===== config.mk =====
export PLATFORM = asap7
export DESIGN_NAME = sim_run_ctrl
export DESIGN_NICKNAME = d
export VERILOG_FILES = /design/src/rtl/sim_ctrl_pkg.sv /design/src/rtl/sat_counter.sv /design/src/rtl/sim_run_ctrl.sv
export SDC_FILE = /design/constraint.sdc
export NUM_CORES = 1
export LEC_CHECK = 0
export ABC_AREA = 1
export BUFFER_PORTS_ARGS = -buffer_cell BUFx4_ASAP7_75t_R
export CORE_MARGIN = 1.5
export CORE_UTILIZATION = 50
export CORNER = BC
export CTS_CLUSTER_SIZE = 20
export DETAILED_ROUTE_END_ITERATION = 7
export PLACE_DENSITY = 0.82
export SLEW_MARGIN = 20
export SYNTH_ARGS = -nofsm -noshare
export SYNTH_HDL_FRONTEND = slang
export SYNTH_HIERARCHICAL = 1
export SYNTH_MINIMUM_KEEP_SIZE = 0
export SYNTH_SLANG_ARGS = --single-unit

===== constraint.sdc =====
# times in ps, capacitances in fF
create_clock -name clk -period 380 [get_ports clk]
set_input_delay 19 -clock clk [delete_from_list [all_inputs] [get_ports clk]]
set_output_delay 19 -clock clk [all_outputs]
set_load 0.5 [all_outputs]

===== src/rtl/sim_ctrl_pkg.sv =====
// ---------------------------------------------------------------------------
// sim_ctrl_pkg
// Shared constants for the simulation / bring-up run controller.
//   - FSM state encoding: ST_HOLD, ST_RUN, ST_DONE
//   - Exit-cause codes reported on sim_run_ctrl.exit_code
// No ports (package).
// ---------------------------------------------------------------------------
package sim_ctrl_pkg;

    typedef logic [1:0] state_t;
    typedef logic [1:0] exit_code_t;

    localparam logic [1:0] ST_HOLD = 2'd0;
    localparam logic [1:0] ST_RUN  = 2'd1;
    localparam logic [1:0] ST_DONE = 2'd2;

    localparam logic [1:0] EXIT_NONE    = 2'd0;
    localparam logic [1:0] EXIT_HALT    = 2'd1;
    localparam logic [1:0] EXIT_TIMEOUT = 2'd2;
    localparam logic [1:0] EXIT_STALL   = 2'd3;

endpackage


===== src/rtl/sat_counter.sv =====
// ---------------------------------------------------------------------------
// sat_counter
// Saturating up-counter: counts up by one while en is high and sticks at
// all-ones instead of wrapping.
// Parameters:
//   WIDTH  counter width
// Ports:
//   clk  in   1      clock
//   rst  in   1      synchronous active-high reset (clears to 0)
//   clr  in   1      synchronous clear, takes priority over en
//   en   in   1      count enable
//   q    out  WIDTH  current count
// ---------------------------------------------------------------------------
module sat_counter #(
    parameter int WIDTH = 8
) (
    input  logic             clk,
    input  logic             rst,
    input  logic             clr,
    input  logic             en,
    output logic [WIDTH-1:0] q
);

    logic [WIDTH-1:0] cnt_q;
    logic [WIDTH-1:0] cnt_d;

    always_comb begin
        cnt_d = cnt_q;
        if (clr) begin
            cnt_d = '0;
        end else if (en && (cnt_q != '1)) begin
            cnt_d = cnt_q + WIDTH'(1);
        end
    end

    always_ff @(posedge clk) begin
        if (rst) begin
            cnt_q <= '0;
        end else begin
            cnt_q <= cnt_d;
        end
    end

    assign q = cnt_q;

endmodule


===== src/rtl/sim_run_ctrl.sv =====
// ---------------------------------------------------------------------------
// sim_run_ctrl
// Cycle-accurate run controller for MIPS32 core simulation / FPGA bring-up.
// Holds the core in reset for RST_CYCLES after rst, then runs it until a
// software halt, a cycle timeout or a PC stall (dead loop) ends the run, and
// reports which of those happened.
//
// Optional feature macro: SIM_RUN_CTRL_RETIRE_CNT_EN
//   defined   -> retire_cnt counts RUN cycles with pc_valid (saturating)
//   undefined -> retire_cnt is tied to 0, no counter flops
//
// Ports:
//   clk         in   1      system clock
//   rst         in   1      synchronous active-high reset
//   pc          in   PC_W   core fetch PC
//   pc_valid    in   1      pc qualifies a retired instruction this cycle
//   halt_req    in   1      software halt request (level)
//   core_rst    out  1      synchronous reset to the core (high in HOLD)
//   running     out  1      high in RUN
//   done        out  1      high once the run has ended (sticky until rst)
//   exit_code   out  2      0=none 1=halt 2=timeout 3=stall
//   cycle_cnt   out  CNT_W  cycles spent in RUN, including the exit cycle
//   retire_cnt  out  CNT_W  retired-instruction count (see macro above)
// All outputs come straight from flops or decode of the state register.
// ---------------------------------------------------------------------------
module sim_run_ctrl
    import sim_ctrl_pkg::*;
#(
    parameter int PC_W         = 32,
    parameter int CNT_W        = 32,
    parameter int RST_CYCLES   = 4,
    parameter int MAX_CYCLES   = 100,
    parameter int STALL_CYCLES = 16
) (
    input  logic             clk,
    input  logic             rst,
    input  logic [PC_W-1:0]  pc,
    input  logic             pc_valid,
    input  logic             halt_req,
    output logic             core_rst,
    output logic             running,
    output logic             done,
    output logic [1:0]       exit_code,
    output logic [CNT_W-1:0] cycle_cnt,
    output logic [CNT_W-1:0] retire_cnt
);

    localparam int HOLD_W  = $clog2(RST_CYCLES + 1);
    localparam int STALL_W = $clog2(STALL_CYCLES + 1);

    state_t            state_q, state_d;
    exit_code_t        exit_code_q, exit_code_d;
    logic [PC_W-1:0]   last_pc_q, last_pc_d;
    // Marks that last_pc holds a real PC, so the first valid PC of a run can
    // never match the reset value of last_pc and be mistaken for a stall.
    logic              pc_seen_q, pc_seen_d;

    logic [HOLD_W-1:0]  hold_cnt;
    logic [STALL_W-1:0] stall_cnt;

    logic in_hold;
    logic in_run;
    logic hold_last;
    logic pc_same;
    logic stall_cyc;
    logic pc_load;
    logic timeout_hit;
    logic stall_hit;

    assign in_hold   = (state_q == ST_HOLD);
    assign in_run    = (state_q == ST_RUN);
    assign hold_last = (hold_cnt == HOLD_W'(RST_CYCLES - 1));

    assign pc_same   = pc_seen_q && (pc == last_pc_q);
    assign stall_cyc = in_run && pc_valid && pc_same;
    assign pc_load   = in_run && pc_valid && !pc_same;

    assign timeout_hit = (cycle_cnt == CNT_W'(MAX_CYCLES - 1));
    // stall_cnt counts earlier stall cycles of the current PC; this stall
    // cycle brings it to STALL_CYCLES-1, i.e. STALL_CYCLES valid cycles at
    // one PC including the cycle that first loaded it.
    assign stall_hit   = stall_cyc && (stall_cnt == STALL_W'(STALL_CYCLES - 2));

    sat_counter #(.WIDTH(HOLD_W)) u_hold_cnt (
        .clk (clk),
        .rst (rst),
        .clr (1'b0),
        .en  (in_hold),
        .q   (hold_cnt)
    );

    sat_counter #(.WIDTH(CNT_W)) u_cycle_cnt (
        .clk (clk),
        .rst (rst),
        .clr (1'b0),
        .en  (in_run),
        .q   (cycle_cnt)
    );

    sat_counter #(.WIDTH(STALL_W)) u_stall_cnt (
        .clk (clk),
        .rst (rst),
        .clr (pc_load),
        .en  (stall_cyc),
        .q   (stall_cnt)
    );

`ifdef SIM_RUN_CTRL_RETIRE_CNT_EN
    sat_counter #(.WIDTH(CNT_W)) u_retire_cnt (
        .clk (clk),
        .rst (rst),
        .clr (1'b0),
        .en  (in_run && pc_valid),
        .q   (retire_cnt)
    );
`else
    assign retire_cnt = '0;
`endif

    always_comb begin
        state_d     = state_q;
        exit_code_d = exit_code_q;
        case (state_q)
            ST_HOLD: begin
                if (hold_last) begin
                    state_d = ST_RUN;
                end
            end
            ST_RUN: begin
                // First match wins: halt, then timeout, then stall.
                if (halt_req) begin
                    state_d     = ST_DONE;
                    exit_code_d = EXIT_HALT;
                end else if (timeout_hit) begin
                    state_d     = ST_DONE;
                    exit_code_d = EXIT_TIMEOUT;
                end else if (stall_hit) begin
                    state_d     = ST_DONE;
                    exit_code_d = EXIT_STALL;
                end
            end
            ST_DONE: begin
                state_d = ST_DONE;
            end
            default: begin
                state_d = ST_HOLD;
            end
        endcase
    end

    assign last_pc_d = pc_load ? pc : last_pc_q;
    assign pc_seen_d = pc_seen_q | pc_load;

    always_ff @(posedge clk) begin
        if (rst) begin
            state_q     <= ST_HOLD;
            exit_code_q <= EXIT_NONE;
            last_pc_q   <= '0;
            pc_seen_q   <= 1'b0;
        end else begin
            state_q     <= state_d;
            exit_code_q <= exit_code_d;
            last_pc_q   <= last_pc_d;
            pc_seen_q   <= pc_seen_d;
        end
    end

    assign core_rst  = in_hold;
    assign running   = in_run;
    assign done      = (state_q == ST_DONE);
    assign exit_code = exit_code_q;

endmodule


==> results of run 1 <==
==> area by class of cell <==
cell class,count,area (sq um)
Fill cell,895,73.7
Tap cell,96,2.80
Multi-Input combinational cell,501,54.2
Timing Repair Buffer,89,8.63
Tie cell,34,1.49
Clock inverter,5,0.496
Clock buffer,11,1.43
Sequential cell,77,22.5
Inverter,93,4.23
==> metrics by stage <==
stage	power [mW]	std cells	hold WS, ps	setup WS, ps
final	0.599	906	2.09	112
after global routing	0.614	906	0.0568	105
after CTS	0.599	896	0.323	114
after detailed placement	0.379	876	41.0	112
after global placement	0.379	876	41.3	116
after floorplan	0.367	758	32.3	152
==> synth_stat cells (4+ instances only) <==
cell type | count | area share, %
BUFx6f | 8 | 1.4
NAND2x1 | 81 | 8.2
DFFHQNx1 | 77 | 26
XNOR2x2 | 9 | 1.7
NOR2x1 | 130 | 13
NOR3x1 | 12 | 2.2
OAI21x1 | 34 | 4.6
BUFx2 | 39 | 3.3
OA21x2 | 41 | 4.9
OAI22x1 | 4 | 0.68
INVx1 | 84 | 4.3
AND3x1 | 10 | 1.0
NAND2x2 | 18 | 3.1
NOR2x2 | 23 | 3.9
XOR2x2 | 18 | 3.4
AND2x2 | 40 | 4.1
AND4x1 | 8 | 0.95
AOI21x1 | 43 | 5.8
INVx2 | 7 | 0.48
NAND3x1 | 12 | 2.2
AND2x4 | 10 | 1.7
==> cells by family (layout without fill, tap and decap cells) <==
kind of cell              count (synthesis)  in the layout  synth area share (%)
and+or+nand+nor                         348            348                  41.4
buffers and inverters                   146            198                  10.8
AOI/OAI and AO/OA                       126            126                  16.6
DFF                                      77             77                  26.1
xor gates and xnor gates                 27             27                  5.04
other                                     1             34                0.0509
==> how the worst max path moves through the flow <==
| stage | to | cells after the start | from | slack (ps) |
|---|---|---|---|---|
| finish | last_pc_q[21]$_SDFFE_PP0P_ | 12 | last_pc_q[2]$_SDFFE_PP0P_ | 112 |
| detailed placement | last_pc_q[12]$_SDFFE_PP0P_ | 12 | last_pc_q[2]$_SDFFE_PP0P_ | 112 |
| global route | last_pc_q[12]$_SDFFE_PP0P_ | 12 | last_pc_q[2]$_SDFFE_PP0P_ | 105 |
| CTS | last_pc_q[12]$_SDFFE_PP0P_ | 12 | last_pc_q[2]$_SDFFE_PP0P_ | 114 |
| global placement | last_pc_q[12]$_SDFFE_PP0P_ | 11 | last_pc_q[17]$_SDFFE_PP0P_ | 116 |
| floorplan | u_stall_cnt/q[1]$_SDFFE_PP0P_ | 13 | last_pc_q[0]$_SDFFE_PP0P_ | 152 |
==> state kept, by name, indices dropped and copies added (netlist names) <==
register	count
exit_code	2
last_pc_q	32
pc_seen_q	1
state_q	2
u_cycle_cnt/q	32
u_hold_cnt/q	3
u_stall_cnt/q	5
==> repair_timing <==
| item | CTS | global route |
|---|---|---|
| setup buffers | 0 | 0 |
| endpoints found under the hold margin | 7 | 10 |
| gates resized for setup | 0 | 0 |
| hold buffers | 4 | 10 |
==> power groups by stage <==
stage          Sequential [mW]  Combinational [mW]  Clock [mW]
2_1_floorplan            0.318              0.0489           0
3_3_place_gp             0.318              0.0605           0
3_5_place_dp             0.318              0.0608           0
4_1_cts                  0.306              0.0619       0.232
5_1_grt                  0.306              0.0675       0.241
6_report                 0.306              0.0641       0.229
==> per-layer routing <==
| layer | GRT usage [%] | vias up | routed length (um) |
|---|---|---|---|
| M7 | 0 | - | 0 |
| M6 | 0 | 0 | 0 |
| M5 | 1.90 | 0 | 58 |
| M4 | 2.15 | 71 | 127 |
| M3 | 14.6 | 238 | 733 |
| M2 | 17.1 | 2948 | 626 |
| M1 | - | 2345 | - |
==> worst max-delay path, delay by kind of cell (launching register included) <==
family,cells,cell delay (ps)
AND/OR/NAND/NOR,9,137
flip-flops,1,46
buffers and inverters,2,50
AO/OA/AOI/OAI,1,15
==> impl_metrics.env, run 1 <==
export IMPL_synth_cell_types=33
export IMPL_final_area_sq_um=95.7
export IMPL_synth_main_ff_cell="DFFHQNx1"
export IMPL_drcViolationCount=0
export IMPL_max_slew_margin_pct=48.1
export IMPL_cts_made_buffers=9
export IMPL_p_seq_share_pct=51.1
export IMPL_cp_end_kind="flop"
export IMPL_numPortBuffers=72
export IMPL_worstHoldStart="pc[6]"
export IMPL_cp_common_cell="NOR2x2"
export IMPL_ys_seq_area_share_pct=26.1
export IMPL_p_per_area_nw_per_um2=6260
export IMPL_clock_path_buffers=2
export IMPL_die_x_um=16.1
export IMPL_die_area_sq_um=259
export IMPL_regToRegEndpoint="last_pc_q[21]$_SDFFE_PP0P_"
export IMPL_final_common_cell="NOR2x1"
export IMPL_min_period_ps=268
export IMPL_critical_path_arrival_ps=309
export IMPL_grt_pass1_wl_um=2520
export IMPL_cts_tree="built"
export IMPL_ir_drop_uv=2040
export IMPL_wire_per_inst_um=1.71
export IMPL_antenna_left=0
export IMPL_r2r_start="last_pc_q[2]$_SDFFE_PP0P_"
export IMPL_power_switching_mw=0.159
export IMPL_rsz0062_at_grt="false"
export IMPL_r2r_setup_slack_ps=112
export IMPL_drtIter0Drc=83
export IMPL_p_comb_share_pct=10.7
export IMPL_start_util_pct=50.7
export IMPL_path_cells="AND2x2, NOR2x2, NAND2x2, NOR2x2, NAND2x2, NOR2x2, INVx2, NOR2x2, NOR2x2, BUFx3, AND2x4, OA21x2"
export IMPL_setup_tns_ps=0
export IMPL_insertion_delay_ps=49
export IMPL_setup_viol=0
export IMPL_ys_ff_latch=77
export IMPL_layout_common_cells="NOR2x1 (130), INVx1 (84), NAND2x1 (81), BUFx4 (81), DFFHQNx1 (77)"
export IMPL_clkSinkCount=77
export IMPL_synthToLayoutAreaGrowth_pct=11.4
export IMPL_critPathSlowestCell="DFFHQNx1"
export IMPL_htreeDepth=3
export IMPL_fin_skew_ps=3.75
export IMPL_layout_drive_gt1_share_pct=34.0
export IMPL_fin_crit_sh_pct=70.7
export IMPL_hold_path_end="last_pc_q[6]$_SDFFE_PP0P_"
export IMPL_cp_required_ps=421
export IMPL_wl_um=1550
export IMPL_gp_congestion=0.549
export IMPL_critical_path_max_fanout=25
export IMPL_dr_total_vias=5602
export IMPL_fp_coreArea_sq_um=169
export IMPL_dieHeight_um=16.1
export IMPL_drv_slew=0
export IMPL_hold_path_depth=4
export IMPL_max_freq_mhz=3720
export IMPL_crit_type="reg2reg"
export IMPL_yosysWarnings=35
export IMPL_gr_total_overflow=0
export IMPL_outcome="finished clean"
export IMPL_grt_use_total_pct=7.35
export IMPL_postSynthCellCount=725
export IMPL_swShare_pct=26.5
export IMPL_syn_area_sq_um=85.9
export IMPL_path_clk_slew_ps=20
export IMPL_placementRows=48
export IMPL_synth_area_per_cell_sq_um=0.118
export IMPL_via_per_inst=6.18
export IMPL_intPower_mw=0.440
export IMPL_cp_start_kind="flop"
export IMPL_hold_viol=0
export IMPL_r2r_cells=12
export IMPL_utilization_pct=56.5
export IMPL_hpwl_um=1270
export IMPL_grt_max_degree=31
export IMPL_ys_async_sr_fraction_pct=0
export IMPL_slowest_delay_ps=46
export IMPL_ctsRootBufferMaster="BUFx4"
export IMPL_diodes=0
export IMPL_min_path_type="in2reg"
export IMPL_cap_viol_max_count=0
export IMPL_post_dp_cell_area_sq_um=92.7
export IMPL_grt_pass1_vias=5273
export IMPL_firstDrtPassIters=3
export IMPL_io_pins=105
export IMPL_leakage_nw=59.5
export IMPL_tightest_slew_ps=166
export IMPL_final_nets=841
export IMPL_clkPwrFrac_pct=38.3
No activity file was read; power rests on OpenSTA's default activity.
==> run 2, diff against run 1 <==
==> constraint.sdc (replaced) <==
# times in ps, capacitances in fF
create_clock -name clk -period 250 [get_ports clk]
set_input_delay 12.5 -clock clk [delete_from_list [all_inputs] [get_ports clk]]
set_output_delay 12.5 -clock clk [all_outputs]
set_load 0.5 [all_outputs]
==> run 2 against run 1 <==
Net effect: wire length rose by 6.9%; setup slack got worse by 92 ps; non-clock buffer count rose by 43; die area stayed put; highest routed layer unchanged; critical path type unchanged; sequential power is 52% higher; clock skew grew 0.54 ps; maximum frequency increased by 16%; global-route usage rose by 0.48 points; core utilization increased by 2.4 points.
==> impl_metrics.env, run 2 (synthesis results as in run 1) <==
export IMPL_outcome="finished clean"
export IMPL_clkSinkCount=77
export IMPL_clkPwrFrac_pct=41.3
export IMPL_placementRows=48
export IMPL_dieHeight_um=16.1
export IMPL_final_area_sq_um=99.7
export IMPL_cts_resized=0
export IMPL_insertion_delay_ps=50
export IMPL_leakage_nw=64.1
export IMPL_ir_drop_uv=6280
export IMPL_slowest_delay_ps=45
export IMPL_critical_path_max_fanout=30
export IMPL_cts_tree="built"
export IMPL_postCtsSetupBuffers=0
export IMPL_hold_buffers=36
export IMPL_min_path_type="in2reg"
export IMPL_die_area_sq_um=259
export IMPL_r2r_start="last_pc_q[3]$_SDFFE_PP0P_"
export IMPL_drtIter0Drc=78
export IMPL_critPathSlowestCell="DFFHQNx1"
export IMPL_r2r_cells=11
export IMPL_path_cells="XNOR2x2, NOR2x1, AND2x4, NAND2x2, NOR2x2, INVx2, NOR2x2, NOR2x2, BUFx6f, AND2x2, OA21x2"
export IMPL_tightest_slew_ps=90.3
export IMPL_gp_congestion=0.563
export IMPL_gr_total_overflow=0
export IMPL_max_freq_mhz=4330
export IMPL_start_util_pct=50.7
export IMPL_layout_common_cells="NOR2x1 (130), INVx1 (84), NAND2x1 (81), BUFx4 (81), DFFHQNx1 (77)"
export IMPL_htreeDepth=3
export IMPL_dr_total_vias=5846
export IMPL_die_x_um=16.1
export IMPL_layout_drive_gt1_share_pct=37.3
export IMPL_grt_pass1_vias=5550
export IMPL_cp_start_kind="flop"
export IMPL_p_seq_share_pct=47.8
export IMPL_cap_viol_max_count=0
export IMPL_setup_tns_ps=0
export IMPL_fin_skew_ps=4.29
export IMPL_final_common_cell="NOR2x1"
export IMPL_top_layer="M5"
export IMPL_diodes=0
export IMPL_min_period_ps=231
export IMPL_hold_path_depth=4
export IMPL_route_m4_wl_um=141
export IMPL_fin_crit_sh_pct=92.3
export IMPL_path_clk_slew_ps=22
export IMPL_cp_common_cell="NOR2x2"
export IMPL_power_switching_mw=0.247
export IMPL_numPortBuffers=72
export IMPL_clock_path_buffers=2
export IMPL_wire_per_inst_um=1.74
export IMPL_cp_required_ps=291
export IMPL_io_pins=105
export IMPL_crit_end="last_pc_q[11]$_SDFFE_PP0P_"
export IMPL_m2Wirelength_um=661
export IMPL_crit_type="reg2reg"
export IMPL_grt_max_degree=31
export IMPL_cp_end_kind="flop"
export IMPL_ctsRootBufferMaster="BUFx4"
export IMPL_p_per_area_nw_per_um2=9760
export IMPL_grt_use_total_pct=7.83
export IMPL_max_slew_margin_pct=71.8
export IMPL_intPower_mw=0.726
export IMPL_synthToLayoutAreaGrowth_pct=16.1
export IMPL_drv_slew=0
export IMPL_grt_pass1_wl_um=2650
export IMPL_antenna_left=0
export IMPL_regToRegEndpoint="last_pc_q[11]$_SDFFE_PP0P_"
export IMPL_firstDrtPassIters=3
export IMPL_hold_viol=0
export IMPL_r2r_setup_slack_ps=19
export IMPL_drcViolationCount=0
export IMPL_rsz0062_at_grt="false"
export IMPL_startpoint="last_pc_q[3]$_SDFFE_PP0P_"
export IMPL_wl_um=1650
export IMPL_final_nets=884
export IMPL_setup_viol=0
export IMPL_hpwl_um=1330
export IMPL_critical_path_arrival_ps=272
export IMPL_p_comb_share_pct=10.9
export IMPL_fp_coreArea_sq_um=169
export IMPL_post_dp_cell_area_sq_um=94.8
export IMPL_wl_m3_um=785
export IMPL_cts_made_buffers=9
export IMPL_swShare_pct=25.4
export IMPL_via_per_inst=6.16
-- run 2: cell count changes in the layout (fill, tap and decap cells not counted), sizes merged --
cell	before	now
INV	98	97
BUF	100	144
-- run 2: worst min path at each step --
stage / start / end / slack (ps)
finish: rst / last_pc_q[10]$_SDFFE_PP0P_ / 2
floorplan: rst / u_hold_cnt/q[0]$_SDFFE_PP0P_ / 26
global route: halt_req / exit_code[0]$_SDFFE_PP0P_ / 0.9
global placement: rst / exit_code[1]$_SDFFE_PP0P_ / 35
CTS: halt_req / exit_code[0]$_SDFFE_PP0P_ / 1
detailed placement: rst / exit_code[1]$_SDFFE_PP0P_ / 35
-- run 2: metal layers --
layer / up-vias / GRT usage [%]
M1: 2431 / -
M2: 3063 / 18.3
M3: 280 / 15.2
M4: 72 / 2.23
M5: 0 / 2.29
M6: 0 / 0
M7: - / 0
-- run 2: power by group through the flow --
stage	registers, mW	clock network [mW]	logic (mW)
floorplan	0.484	0	0.0744
global placement	0.484	0	0.0934
detailed placement	0.484	0	0.0936
CTS	0.465	0.407	0.106
global route	0.465	0.419	0.112
finish	0.465	0.402	0.106
-- run 2: layout make-up --
cell class	instances	area [sq um]
repair buffers	132	12.3
flip-flops and latches	77	22.5
clock buffers	12	1.87
multi-input cells	501	54.2
well taps	96	2.80
fillers	836	69.7
inverters	93	4.23
clock inverters	4	0.408
tie cells	34	1.49
-- run 2: worst max-delay path, delay by kind of cell (launching register included) --
family / cells / cell delay [ps]
xor gates and xnor gates: 1 / 24
AOI/OAI and AO/OA: 1 / 15
buffers and inverters: 2 / 32
and+or+nand+nor: 7 / 91
DFF: 1 / 45
-- run 2: metrics by stage --
stage / setup slack (ps) / power (mW) / hold WS [ps] / instances / util [%]
after floorplan: 22.5 / 0.558 / 25.8 / 758 / -
after global placement: 23.7 / 0.577 / 34.6 / 897 / 56.0
after detailed placement: 21.4 / 0.577 / 34.8 / 897 / 56.0
after CTS: 24.5 / 0.978 / 1.30 / 949 / 58.9
after global routing: 11.9 / 0.995 / 0.893 / 949 / 58.9
final: 19.2 / 0.973 / 1.55 / 949 / 58.9
==> run 3, diff against run 2 <==
--- a/config.mk
+++ b/config.mk
@@ -13,7 +13,6 @@
 export CTS_CLUSTER_SIZE = 20
 export DETAILED_ROUTE_END_ITERATION = 7
 export PLACE_DENSITY = 0.82
-export SLEW_MARGIN = 20
 export SYNTH_ARGS = -nofsm -noshare
 export SYNTH_HDL_FRONTEND = slang
 export SYNTH_HIERARCHICAL = 1
==> constraint.sdc (replaced) <==
# times in ps, capacitances in fF
create_clock -name clk -period 222 [get_ports clk]
set_input_delay 11.1 -clock clk [delete_from_list [all_inputs] [get_ports clk]]
set_output_delay 11.1 -clock clk [all_outputs]
set_load 0.5 [all_outputs]
==> run 3 against run 2 <==
Net effect: clock skew fell by 0.30 ps; design area is 4.2% higher; highest routed layer unchanged; critical path type unchanged; die area unchanged; clock-buffer cell count unchanged.
==> impl_metrics.env, run 3 (synthesis results as in run 1) <==
export IMPL_outcome="finished clean"
export IMPL_io_pins=105
export IMPL_m2Wirelength_um=664
export IMPL_crit_type="reg2reg"
export IMPL_critical_path_arrival_ps=262
export IMPL_utilization_pct=61.3
export IMPL_max_freq_mhz=4530
export IMPL_layout_common_cells="NOR2x1 (129), INVx1 (84), NAND2x1 (81), BUFx4 (81), DFFHQNx1 (77)"
export IMPL_gp_congestion=0.548
export IMPL_fin_crit_sh_pct=99.5
export IMPL_ir_drop_uv=4000
export IMPL_hold_viol=0
export IMPL_insertion_delay_ps=49
export IMPL_firstDrtPassIters=2
export IMPL_dieHeight_um=16.1
export IMPL_critPathSlowestCell="DFFHQNx1"
export IMPL_die_area_sq_um=259
export IMPL_synthToLayoutAreaGrowth_pct=20.9
export IMPL_diodes=0
export IMPL_antenna_left=0
export IMPL_grt_pass1_vias=5878
export IMPL_cts_made_buffers=9
export IMPL_p_per_area_nw_per_um2=10300
export IMPL_drtIter0Drc=46
export IMPL_wl_m3_um=860
export IMPL_cp_common_cell="OAI21x1"
export IMPL_final_common_cell="NOR2x1"
export IMPL_tightest_slew_ps=91.9
export IMPL_grt_max_degree=23
export IMPL_dr_total_vias=6146
export IMPL_ctsRootBufferMaster="BUFx4"
export IMPL_rsz0062_at_grt="true"
export IMPL_cp_end_kind="flop"
export IMPL_setup_viol=0
export IMPL_layout_drive_gt1_share_pct=40.3
export IMPL_grt_pass1_wl_um=2750
export IMPL_numPortBuffers=72
export IMPL_slowest_delay_ps=48
export IMPL_fin_skew_ps=3.99
export IMPL_cts_tree="built"
export IMPL_htreeDepth=3
export IMPL_max_slew_margin_pct=71.3
export IMPL_fill_cells=839
export IMPL_critical_path_max_fanout=4
export IMPL_path_cells="NAND2x1, OAI21x1, NOR2x1, NAND3x1, INVx1, AND3x1, AND5x1, OAI21x1, AND2x2, NOR2x2"
export IMPL_min_path_type="in2reg"
export IMPL_route_m4_wl_um=146
export IMPL_min_period_ps=221
export IMPL_wire_per_inst_um=1.75
export IMPL_grt_use_total_pct=8.00
export IMPL_cp_start_kind="flop"
export IMPL_die_x_um=16.1
export IMPL_fp_coreArea_sq_um=169
export IMPL_hpwl_um=1360
export IMPL_cap_viol_max_count=0
export IMPL_path_clk_slew_ps=21
export IMPL_final_nets=926
export IMPL_leakage_nw=69.8
export IMPL_drv_slew=0
export IMPL_drcViolationCount=0
export IMPL_wl_um=1730
export IMPL_gr_total_overflow=0
export IMPL_pre_cts_ws_ps=-0.942
export IMPL_worst_slack_ps=1.10
export IMPL_start_util_pct=50.7
export IMPL_cp_buffers_inverters=1
export IMPL_via_per_inst=6.20
export IMPL_placementRows=48
export IMPL_clock_path_buffers=2
export IMPL_cp_required_ps=263
export IMPL_clkSinkCount=77
export IMPL_crit_family="simple AND/OR/NAND/NOR gates"
==> run 3: power by group <==
group          switching (mW)  internal (mW)
registers             0.00205          0.521
clock network           0.212          0.212
logic                  0.0614         0.0623
total                   0.275          0.796
==> run 3: worst reg2reg max path: stages (launching register included) <==
cell and delay, ps:
DFFHQNx1 48, NAND2x1 16, OAI21x1 11, NOR2x1 11, NAND3x1 14, INVx1 9
AND3x1 18, AND5x1 36, OAI21x1 20, AND2x2 23, NOR2x2 7
==> run 3: timing repair <==
action,CTS,global route
hold buffers,37,0
setup buffers,0,3
setup endpoints to repair,0,31
resized for setup,0,8
endpoints found under the hold margin,36,0
==> run 3: stage by stage <==
stage / cells / setup TNS (ps) / power [mW] / hold slack, ps / area, sq um
5_1_grt: 991 / -23.2 / 1.09 / 2.33 / 104
3_5_place_dp: 931 / -1.90 / 0.653 / 34.3 / 97.9
6_report: 991 / 0 / 1.07 / 3.85 / 104
4_1_cts: 984 / 0 / 1.07 / 2.55 / 103
2_1_floorplan: 758 / 0 / 0.629 / 20.6 / 87.4
3_3_place_gp: 931 / 0 / 0.653 / 33.9 / 97.9
==> run 3: worst paths after layout <==
kind	startpoint	endpoint	slack, ps	cells past startpoint
worst max-delay path	last_pc_q[26]$_SDFFE_PP0P_	u_stall_cnt/q[0]$_SDFFE_PP0P_	1	10
worst min-delay path	rst	last_pc_q[6]$_SDFFE_PP0P_	4	4
worst max register to register	last_pc_q[26]$_SDFFE_PP0P_	u_stall_cnt/q[0]$_SDFFE_PP0P_	1	10
worst min register to register	u_cycle_cnt/q[31]$_SDFFE_PP0P_	u_cycle_cnt/q[31]$_SDFFE_PP0P_	41	1
==> run 3: cell type report <==
type                            instances  area, sq um  area share [%]
Tap cell                               96         2.80            2.70
Tie cell                               34         1.49            1.43
Clock buffer                           12         1.71            1.64
Sequential cell                        77         22.5            21.6
Inverter                               93         4.23            4.07
Multi-Input combinational cell        502         54.4            52.3
Timing Repair Buffer                  173         16.2            15.6
Clock inverter                          4        0.612           0.590
==> run 3: per-layer routing <==
| metal | part of all wire, % | global-route usage, % | vias up |
|---|---|---|---|
| M7 | 0 | 0 | - |
| M6 | 0 | 0 | 0 |
| M5 | 3.6 | 2.12 | 0 |
| M4 | 8.4 | 2.00 | 78 |
| M3 | 50 | 16.6 | 312 |
| M2 | 38 | 18.0 | 3240 |
| M1 | - | - | 2516 |
